<file path="src/rtl/program_counter.sv">
// Program counter with jump, increment and call/return via a LIFO return-address stack.
// Latency: 1 cycle; PC_STACK_ERR_EN adds a sticky error for stack overflow/underflow
// instead of circular overwrite. Backpressure: none, a command is accepted every cycle.
module program_counter #(
  parameter int WIDTH = 16,
  parameter int DEPTH = 8
) (
  input  logic                   clk,
  input  logic                   reset,
  output logic [WIDTH-1:0]       out,
  input  logic [WIDTH-1:0]       in,
  input  logic                   load,
  input  logic                   call,
  input  logic                   ret,
  input  logic                   inc,
  output logic [$clog2(DEPTH):0] depth,
  output logic                   empty,
  output logic                   full,
  output logic                   err
);
  localparam int PW = $clog2(DEPTH);
  localparam logic [PW:0] FULL_CNT = (PW+1)'(DEPTH);

  logic [WIDTH-1:0] stack [DEPTH];
  // Next slot to write; the top entry sits one below. Wraps, so a full stack
  // points at its oldest entry, which is what circular overwrite replaces.
  logic [PW-1:0]    top_ptr;
  logic [WIDTH-1:0] ret_addr;
  logic [WIDTH-1:0] top_val;
  logic             do_call;
  logic             do_ret;
  logic             push;

  assign empty    = (depth == '0);
  assign full     = (depth == FULL_CNT);
  assign ret_addr = out + 1'b1;
  assign top_val  = stack[top_ptr - 1'b1];
  assign do_call  = !load && call;
  assign do_ret   = !load && !call && ret;

`ifdef PC_STACK_ERR_EN
  assign push = do_call && !full;
`else
  assign push = do_call;
`endif

  always_ff @(posedge clk) begin
    if (reset) begin
      out     <= '0;
      depth   <= '0;
      top_ptr <= '0;
    end else begin
      if (load || do_call) begin
        out <= in;
      end else if (do_ret) begin
        if (!empty) out <= top_val;
      end else if (inc) begin
        out <= ret_addr;
      end

      if (push) begin
        top_ptr <= top_ptr + 1'b1;
        if (!full) depth <= depth + 1'b1;
      end else if (do_ret && !empty) begin
        top_ptr <= top_ptr - 1'b1;
        depth   <= depth - 1'b1;
      end
    end
  end

  always_ff @(posedge clk) begin
    if (!reset && push) stack[top_ptr] <= ret_addr;
  end

`ifdef PC_STACK_ERR_EN
  always_ff @(posedge clk) begin
    if (reset) begin
      err <= 1'b0;
    end else if ((do_call && full) || (do_ret && empty)) begin
      err <= 1'b1;
    end
  end
`else
  assign err = 1'b0;
`endif

endmodule

</file>
<file path="config.mk">
export PLATFORM = asap7
export DESIGN_NAME = program_counter
export DESIGN_NICKNAME = d
export VERILOG_FILES = /design/src/rtl/program_counter.sv
export SDC_FILE = /design/constraint.sdc
export NUM_CORES = 1
export LEC_CHECK = 0
export ABC_AREA = 1
export BUFFER_PORTS_ARGS = -buffer_cell BUFx3_ASAP7_75t_R
export CAP_MARGIN = 20
export CORE_MARGIN = 0.5
export CORE_UTILIZATION = 55
export CORNER = TC
export DETAILED_ROUTE_END_ITERATION = 8
export GPL_TIMING_DRIVEN = 0
export PLACE_DENSITY = 0.72
export SKIP_CTS_REPAIR_TIMING = 1
export SYNTH_ARGS = -nofsm -noshare
export SYNTH_HDL_FRONTEND = slang
export SYNTH_SLANG_ARGS = --single-unit
</file>
<file path="constraint.sdc">
# times in ps, capacitances in fF
create_clock -name clk -period 310 [get_ports clk]
set_input_delay 15.5 -clock clk [delete_from_list [all_inputs] [get_ports clk]]
set_output_delay 15.5 -clock clk [all_outputs]
set_load 2 [all_outputs]
</file>
---- After elaboration in Yosys (flattened, before gate mapping) ----
Memories as Yosys holds them, arrays and structs flattened.
Index checks and enable logic that the tools add are counted.
word-level totals
  register bits ........................... 23
  bits in writable memories ............... 128
  input bits .............................. 22
  output and inout port bits .............. 23
  word-level logic and storage cells ...... 38
  memories kept ........................... 1
memories
  name   depth  width  rd ports  clocked after memory_dff  wr ports  RTL line  RTL
  stack  8      16     1         0                         1         24        logic [WIDTH-1:0] stack [DEPTH];
cells by class
  $add $sub $neg .......................... 5
  equality and inequality tests ........... 3
  multiplexer cells ....................... 11
  reduce and logical (&&, ||, !) cells .... 15
operator list
  operator                                                count
  2-to-1 mux 16 bit                                       4
  adder 16 x 1 -> 16 bit (second input constant)          1
  2-to-1 mux 4 bit                                        3
  2-to-1 mux 3 bit                                        2
  logical AND 1 bit                                       5
  adder 4 x 1 -> 4 bit (second input constant)            1
  == test 4 bit (second input constant)                   1
  logical NOT 1 bit                                       4
  logical NOT 4 bit                                       1
  AND reduction 2 bit                                     2
  subtractor 4 x 1 -> 4 bit (second input constant)       1
  adder 3 x 1 -> 3 bit (second input constant)            1
  inequality test 3 x 2 -> 1 bit (second input constant)  1
  nonzero test 3 bit                                      1
  subtractor 3 x 1 -> 3 bit (second input constant)       1
  2-to-1 mux 1 bit                                        2
  inequality test 2 bit (second input constant)           1
  nonzero test 2 bit                                      1
  logical OR 1 bit                                        1

---- Depth between registers and ports, before layout ----
Gate-level depths: netlist of the first run.
  depth in word-level cells ............... 6
  depth in mapped cells ................... 10
  mapped depth without buffers ............ 9

---- Worst setup path after synthesis of the first run ----
Ideal clock, no wire load.
  kind .................................... flip-flop to flip-flop
  start point ............................. register out[1]
  end point ............................... memory stack[2][13]
  setup time .............................. 17.9 ps
  arrival ................................. 280.1 ps
  required time ........................... 292.1 ps
  slack ................................... 11.9 ps
  stages on the path, launching flop included .. 10
  clock period less this slack ............ 298.1 ps
  path through ............................ DFFHQNx1 -> NOR2x1 -> NAND2x1 -> INVx1 -> NAND2x1 -> NOR2x1 -> OR2x2 -> BUFx2 -> NAND2x1 -> OA21x2
between the ends
  word-level cells in the longest chain between the ends .. 1
ends and longest elaborated chain
  item                      RTL line  RTL
  start: declaration        10        output logic [WIDTH-1:0] out,
  start signal: assignment  54        out <= in;
  start signal: assignment  56        if (!empty) out <= top_val;
  start signal: assignment  58        out <= ret_addr;
  adder 16 x 1 -> 16 bit    36        assign ret_addr = out + 1'b1;
  end: declaration          24
No other way between the ends.

---- Worst setup path after layout of the first run ----
  start point ............................. register out[0]
  end point ............................... memory stack[2][13]
Same word-level chain as after synthesis.

==> results of run 1 <==
per-stage QoR:
stage / worst slack (ps) / utilization / power [mW] / cell area [µm²] / setup TNS, ps
after global routing: -3.87 / 0.636 / 2.08 / 131 / -5.43
after global placement: -15.9 / 0.590 / 1.49 / 121 / -123
after floorplan: 11.9 / - / 1.42 / 115 / 0
final: 4.38 / 0.636 / 2.02 / 131 / 0
after CTS: -20.0 / 0.614 / 2.01 / 126 / -211
after detailed placement: -18.6 / 0.590 / 1.50 / 121 / -177
cells by family after synthesis:
group           synth area share
buf+inv                   0.0664
fa+ha+maj                0.00178
flops                      0.384
xor+xnor                  0.0140
simple gates               0.242
compound gates             0.291
other cells             0.000382
cell usage after synthesis (13+ instances only):
cell / count / area share
INVx1: 55 / 0.021
OAI21x1: 45 / 0.046
NOR3x1: 30 / 0.042
NAND2x1: 44 / 0.034
BUFx3: 18 / 0.014
NOR2x1: 136 / 0.10
DFFHQNx1: 151 / 0.38
AOI21x1: 72 / 0.073
BUFx2: 30 / 0.019
OAI22x1: 46 / 0.059
AO21x1: 121 / 0.092
AND3x1: 13 / 0.0099
AND2x2: 51 / 0.039
sequential cells by signal, indices dropped and copies added (netlist names):
signal and count:
out 16, stack 128, top_ptr 3, depth 4
layout make-up:
| class | instances | area [µm²] | share of cell area |
|---|---|---|---|
| timing repair buffer | 90 | 7.25 | 0.0555 |
| multi-input combinational | 603 | 63.2 | 0.484 |
| sequential | 151 | 44.0 | 0.337 |
| buffer | 55 | 5.39 | 0.0413 |
| inverter | 57 | 2.68 | 0.0205 |
| clock inverter | 6 | 0.467 | 0.00357 |
| clock buffer | 23 | 4.48 | 0.0343 |
| tie | 1 | 0.0437 | 0.000335 |
| tap | 106 | 3.09 | 0.0237 |
worst register-to-register path: stages, from the launching register on:
cell	delay, ps
DFFHQNx1	69
NOR2x2	27
NAND2x2	27
INVx1	17
NAND2x1	25
NOR2x2	26
OR2x2	29
BUFx2	31
NAND2x1	19
OA21x2	23
metal layers:
| metal | up-vias | wire length (µm) |
|---|---|---|
| M7 | - | 0 |
| M6 | 0 | 0 |
| M5 | 0 | 58 |
| M4 | 73 | 181 |
| M3 | 411 | 1300 |
| M2 | 4528 | 954 |
| M1 | 3120 | - |
power breakdown:
part / switching, mW / internal, mW
clock: 0.220 / 0.304
combinational: 0.266 / 0.275
sequential: 0.128 / 0.830
total: 0.615 / 1.41
path summary, 6_finish.rpt:
check / from / end / slack (ps) / cells past startpoint
max: out[0] / stack[2][13] / 4 / 9
min: in[0] / out[0] / 3 / 6
max reg2reg: out[0] / stack[2][13] / 4 / 9
min reg2reg: stack[1][13] / stack[1][13] / 56 / 1
==> flow_summary_export.csv, run 1 <==
group,metric,value,unit
synth,yosysSeqAreaShare,0.384,
synth,avgSynthCellArea,0.132,µm²
pwr,ir_drop,5.38,mV
critical_path,arrival,376,ps
sta,setup_violations,0,
critical_path,required,380,ps
layout,nNetsFinal,999,
sta,relSlewSlack,0.669,
sta,fmax,3270,MHz
global_routing,grt_util_m4,0.0261,
layout,area_growth,14.0,%
die,dieArea,238,µm²
critical_path,worst_setup_path_end_kind,"register",
placement,dp_cells,1016,
global_routing,grt.busiest_layer,"M2",
route,vias,8132,
synth,synthCells,868,
sta,finalCritPeriodShare,0.986,
worst_hold_path,hold_path_class,"in2reg",
route,wl_per_cell,2.29,µm
die,start_util,0.558,
sta,maxSlewViolCount,0,
placement,place.gp.congestion,0.598,
synth,synthDistinctLibCells,34,
critical_path,critPathTopFamily,"simple AND/OR/NAND/NOR gates",
pwr,pwr_density_cell,15500,mW/mm²
layout,n_fill_cell,1077,
cts,worstSkewPairLatency,85,ps
sta,finalHoldViolCount,0,
die,die_w,15.4,µm
die,ios,45,
sta,skew,5.47,ps
die,dieHeight,15.4,µm
critical_path,crit_type,"reg2reg",
sta,period_minus_slack,306,ps
synth,yosysWarnings,1,
layout,final_cell_count_no_fill,1092,
placement,portBuffers,42,
critical_path,path_buf_inv,2,
pwr,power_leakage,111,nW
cts,path_clk_slew,16,ps
synth,ys_ff_latch,151,
critical_path,crit_slowest_cell,"DFFHQNx1",
global_routing,m2_usage,0.285,
synth,ys.flop_type,"DFFHQNx1",
cts,cts_tree,"done",
route,wl,2500,µm
sta,tightest_slew,106,ps
global_routing,grt_pass1_wl,3820,µm
route,ant_nets,0,
cts,cts_buffers,17,
critical_path,start_kind,"register",
synth,syn_area,115,µm²
placement,place_hpwl,1830,µm
critical_path,cp_max_fo,7,
sta,rsz0062_at_grt,"true",
layout,antenna_cells,0,
route,drtIter0Drc,133,
route,avgViaCountPerCell,7.45,
global_routing,grt_overflow,0,
global_routing,gr-usage-m3,0.270,
critical_path,max_stage_delay,69,ps
layout,layout_commonest_cell,"DFFHQNx1",
global_routing,grt_pass1_vias,7598,
run,max-cap-violations,0,
synth,async_flop_share,0,
cts,clock_sinks,151,
synth,synth.net_count,891,
status,status,"complete, no violations",
layout,drive_gt1_frac,0.275,
global_routing,grt_max_degree,17,
die,core,206,µm²
critical_path,crit_chain,"NOR2x2, NAND2x2, INVx1, NAND2x1, NOR2x2, OR2x2, BUFx2, NAND2x1, OA21x2",
cts,cts-root-buf,"BUFx4",
route,route.detailed.drc,0,
route,drt_first_pass_iters,2,
cts,h-tree-depth,4,
cts,clockBufferDepth,2,
layout,mostFrequentLayoutCells,"151 x DFFHQNx1, 134 x NOR2x1, 121 x AO21x1",
die,placementRows,53,
sta,hold_ws,3.33,ps
global_routing,grt_usage,0.126,
Power figures use the tool's default switching activity.
==> run 2: changes to the inputs <==
CELL_PAD_IN_SITES_DETAIL_PLACEMENT = 0   (was not set)
CELL_PAD_IN_SITES_GLOBAL_PLACEMENT = 1   (was not set)
CORE_UTILIZATION = 50   (was 55)
PLACE_DENSITY = 0.79   (was 0.72)
==> flow_summary_export.csv, run 2 (synthesized netlist as in run 1, its figures left out) <==
group,metric,value,unit
layout,mostFrequentLayoutCells,"150 x DFFHQNx1, 134 x NOR2x1, 121 x AO21x1",
status,status,"finished, violations left",
global_routing,grt_pass1_wl,3860,µm
pwr,p_switching,0.639,mW
route,wl,2500,µm
sta,hold_ws,2.95,ps
die,die_w,16.1,µm
die,placementRows,55,
layout,largest_reg_flops,128,
run,max-cap-violations,0,
sta,maxSlewViolCount,0,
critical_path,path_common_cell,"OAI21x1",
sta,tightest_slew,105,ps
die,dieArea,260,µm²
cts,clock_sinks,151,
pwr,seqPwrFrac,0.469,
critical_path,crit_chain,"BUFx4f, INVx1, NAND2x1, BUFx3, OAI22x1, NOR3x1, OAI21x1, OAI21x1, AOI21x1",
cts,h-tree-depth,4,
cts,cts_buffers,17,
pwr,p_int,1.40,mW
cts,cts_tree,"done",
route,vias,8059,
cts,worstSkewPairLatency,85,ps
cts,path_clk_slew,19,ps
placement,portBuffers,42,
pwr,p_clk_frac,0.265,
critical_path,worst_setup_path_end_kind,"register",
critical_path,critPathTopFamily,"buffers and inverters",
critical_path,cp_max_fo,10,
sta,rsz0062_at_grt,"true",
pwr,power_leakage,112,nW
global_routing,grt_overflow,0,
critical_path,start_kind,"register",
pwr,pwr_density_cell,15500,mW/mm²
worst_hold_path,hold_end,"out[13]",
sta,setup_slack,-2.77,ps
critical_path,reg2reg_to,"out[10]",
pwr,swShare,0.314,
critical_path,max_stage_delay,53,ps
route,drt_first_pass_iters,2,
global_routing,grt_util_m4,0.0228,
layout,antenna_cells,0,
layout,drive_gt1_frac,0.278,
sta,fmax,3200,MHz
sta,relSlewSlack,0.670,
layout,area_growth,15.0,%
status,failed_checks,"negative setup slack",
worst_hold_path,hold_start,"in[13]",
die,start_util,0.512,
layout,max_flop_register,"stack",
critical_path,arrival,380,ps
sta,finalHoldViolCount,0,
critical_path,crit_type,"reg2reg",
route,ant_nets,0,
global_routing,grt_max_degree,17,
sta,skew,6.50,ps
global_routing,grt.busiest_layer,"M2",
die,dieHeight,16.1,µm
cts,clockBufferDepth,2,
global_routing,grt_pass1_vias,7348,
layout,layout_commonest_cell,"DFFHQNx1",
critical_path,rrSetupSlack,-3,ps
pwr,ir_drop,5.99,mV
global_routing,gr-usage-m3,0.247,
layout,fin_util,0.589,
route,drtIter0Drc,129,
route,route.detailed.drc,0,
critical_path,cp-startpoint,"top_ptr[0]",
die,core,224,µm²
placement,place_hpwl,1870,µm
worst_hold_path,hold_depth,6,
critical_path,crit_slowest_cell,"DFFHQNx1",
critical_path,required,377,ps
layout,nNetsFinal,1003,
route,wl_per_cell,2.26,µm
die,ios,45,
cts,cts-root-buf,"BUFx4",
placement,place.gp.congestion,0.562,
critical_path,r2r-start,"top_ptr[0]",
global_routing,grt_usage,0.118,
sta,period_minus_slack,313,ps
critical_path,path_buf_inv,3,
sta,finalCritPeriodShare,1.01,
route,avgViaCountPerCell,7.31,
layout,n_fill_cell,1191,
pwr,share_comb_of_total_power,0.266,
sta,setup_violations,2,
critical_path,reg2reg_depth,9,
global_routing,m2_usage,0.279,
worst_hold_path,hold_path_class,"in2reg",
layout,top_regs,"stack: 128 flops, out: 16 flops, depth: 4 flops",
[run 2: area by class of cell]
| class | instances | area, µm² | share of cell area |
|---|---|---|---|
| inverters | 57 | 2.65 | 0.0201 |
| repair buffers | 94 | 7.57 | 0.0574 |
| flip-flops and latches | 151 | 44.0 | 0.334 |
| tie cells | 1 | 0.0437 | 0.000332 |
| well taps | 110 | 3.21 | 0.0243 |
| plain buffers | 55 | 5.38 | 0.0408 |
| multi-input cells | 603 | 63.1 | 0.479 |
| clock buffers | 23 | 4.24 | 0.0322 |
| clock inverters | 9 | 1.56 | 0.0118 |
[run 2: power groups by stage]
| stage | clock [mW] | sequential (mW) | combinational, mW |
|---|---|---|---|
| floorplan | 0 | 0.962 | 0.455 |
| global placement | 0 | 0.973 | 0.516 |
| detailed placement | 0 | 0.976 | 0.522 |
| CTS | 0.544 | 0.957 | 0.525 |
| global route | 0.560 | 0.964 | 0.567 |
| finish | 0.540 | 0.956 | 0.541 |
[run 2: through the flow]
stage / power, mW / cells / setup slack, ps / instance area [µm²] / TNS, ps
CTS: 2.03 / 1052 / -24.6 / 127 / -253
detailed placement: 1.50 / 1020 / -23.4 / 121 / -217
global placement: 1.49 / 1020 / -23.6 / 121 / -177
global route: 2.09 / 1103 / -9.17 / 132 / -102
finish: 2.04 / 1103 / -2.77 / 132 / -4.56
floorplan: 1.42 / 868 / 11.9 / 115 / 0
[run 2: worst max path at each step]
stage	endpoint	slack, ps	depth (start not counted)
after detailed placement	stack[2][13]	-23	9
after floorplan	stack[2][13]	12	9
final	out[10]	-3	9
after global placement	stack[2][13]	-24	9
after CTS	stack[2][13]	-25	9
after global routing	out[9]	-9	9
[run 2: per-layer routing]
| layer | share of wire | routed length, µm |
|---|---|---|
| M6 | 0 | 0 |
| M4 | 0.050 | 126 |
| M2 | 0.41 | 1030 |
| M7 | 0 | 0 |
| M3 | 0.52 | 1300 |
| M5 | 0.017 | 43 |
[run 2: worst register-to-register path: cells and delay by family, from the launching register on]
family / cells / stage delay [ps]
buffers and inverters: 3 / 106
DFF: 1 / 53
and+or+nand+nor: 2 / 61
AOI/OAI and AO/OA: 4 / 77
==> run 3: changes to the inputs <==
PLACE_DENSITY = not set   (was 0.79)
PLACE_DENSITY_LB_ADDON = 0.1   (was not set)
==> flow_summary_export.csv, run 3 (synthesized netlist as in run 1, its figures left out) <==
group,metric,value,unit
layout,mostFrequentLayoutCells,"149 x DFFHQNx1, 134 x NOR2x1, 121 x AO21x1",
layout,antenna_cells,0,
critical_path,crit_type,"reg2reg",
pwr,p_int,1.47,mW
run,max-cap-violations,0,
layout,fin_util,0.595,
route,drt_first_pass_iters,4,
die,placementRows,55,
layout,drive_gt1_frac,0.290,
cts,worstSkewPairLatency,87,ps
route,drtIter0Drc,128,
route,route.detailed.drc,0,
cts,clockBufferDepth,2,
pwr,pwr_density_cell,15800,mW/mm²
layout,regArea,44.1,µm²
critical_path,reg2reg_to,"out[10]",
layout,multi_input_area,63.3,µm²
placement,portBuffers,42,
sta,hold_ws,2.07,ps
cts,cts-root-buf,"BUFx4",
critical_path,r2r-start,"top_ptr[0]",
route,avgViaCountPerCell,7.26,
sta,period_minus_slack,304,ps
layout,final_cell_area,133,µm²
layout,largest_reg_flops,128,
pwr,swShare,0.301,
route,ant_nets,0,
critical_path,start_kind,"register",
worst_hold_path,hold_path_class,"in2reg",
layout,nNetsFinal,1013,
placement,dpl_cell_area,121,µm²
critical_path,required,378,ps
sta,skew,8.02,ps
cts,path_clk_slew,18,ps
global_routing,grt_pass1_wl,3850,µm
layout,max_flop_register,"stack",
status,status,"complete, no violations",
placement,place_hpwl,1870,µm
sta,fmax,3290,MHz
critical_path,worst_setup_path_end_kind,"register",
layout,top_regs,"stack: 128 flops, out: 16 flops, depth: 4 flops",
critical_path,reg2reg_depth,9,
sta,setup_violations,0,
pwr,p_switching,0.631,mW
pwr,seqPwrFrac,0.456,
layout,layout_commonest_cell,"DFFHQNx1",
pwr,power_leakage,114,nW
critical_path,crit_path_end,"out[10]",
global_routing,grt_usage,0.118,
critical_path,arrival,371,ps
route,wl_per_cell,2.28,µm
sta,finalHoldViolCount,0,
die,dieArea,260,µm²
pwr,share_comb_of_total_power,0.265,
layout,n_fill_cell,1138,
cts,h-tree-depth,4,
pwr,p_clk_frac,0.280,
sta,relSlewSlack,0.676,
layout,area_growth,16.2,%
die,start_util,0.512,
die,dieHeight,16.1,µm
sta,tightest_slew,104,ps
global_routing,grt_max_degree,17,
cts,clock_sinks,151,
die,die_w,16.1,µm
critical_path,rrSetupSlack,6,ps
sta,finalCritPeriodShare,0.980,
placement,place.gp.congestion,0.566,
route,wl,2540,µm
route,vias,8079,
critical_path,cp_max_fo,10,
sta,maxSlewViolCount,0,
cts,cts_tree,"done",
die,core,224,µm²
cts,cts_buffers,17,
critical_path,cp-startpoint,"top_ptr[0]",
pwr,ir_drop,6.06,mV
global_routing,grt_pass1_vias,7428,
global_routing,grt_overflow,0,
die,ios,45,
run 3: area by class of cell:
cell class                      count  share of cell area
Inverter                           57              0.0200
Sequential cell                   151               0.331
Multi-Input combinational cell    603               0.475
Timing Repair Buffer              104              0.0637
Clock inverter                      6             0.00580
Buffer                             55              0.0413
Clock buffer                       26              0.0387
Tie cell                            1            0.000329
Tap cell                          110              0.0241
run 3: stage by stage:
| step | total power [mW] | std cells | setup TNS (ps) | setup WS, ps |
|---|---|---|---|---|
| after global placement | 1.49 | 1020 | -174 | -21.7 |
| after detailed placement | 1.50 | 1020 | -223 | -24.5 |
| after CTS | 2.07 | 1052 | -263 | -24.6 |
| after global routing | 2.15 | 1113 | -2.51 | -1.54 |
| after floorplan | 1.42 | 868 | 0 | 11.9 |
| final | 2.10 | 1113 | 0 | 6.32 |
run 3: power groups by stage:
stage                     sequential, mW  combinational (mW)  clock, mW
after floorplan                    0.962               0.455          0
after global placement             0.973               0.517          0
after detailed placement           0.976               0.522          0
after CTS                          0.957               0.525      0.590
after global routing               0.965               0.580      0.609
final                              0.957               0.555      0.587
run 3: how the worst min path moves through the flow:
stage	start	to	slack (ps)	cells past startpoint
final	load	out[5]	2	6
after CTS	reset	depth[3]	-39	4
after detailed placement	ret	out[9]	53	4
after global placement	reset	depth[3]	53	4
after floorplan	reset	depth[2]	30	3
after global routing	in[0]	out[0]	0.4	6
run 3: layer usage:
metal / GRT usage / vias to the layer above / wire length, µm
M7: 0 / - / 0
M6: 0 / 0 / 0
M5: 0.0250 / 0 / 46
M4: 0.0249 / 68 / 166
M3: 0.247 / 369 / 1310
M2: 0.278 / 4491 / 1020
M1: - / 3151 / -
run 3: worst max-delay path, cell delays in order, from the launching register on:
cell and delay (ps):
DFFHQNx1 53, BUFx4f 32, INVx1 30, NAND2x2 28, BUFx4f 38, OAI22x1 22, NOR3x1 22, OAI21x1 23
OAI21x1 14, AOI21x1 13
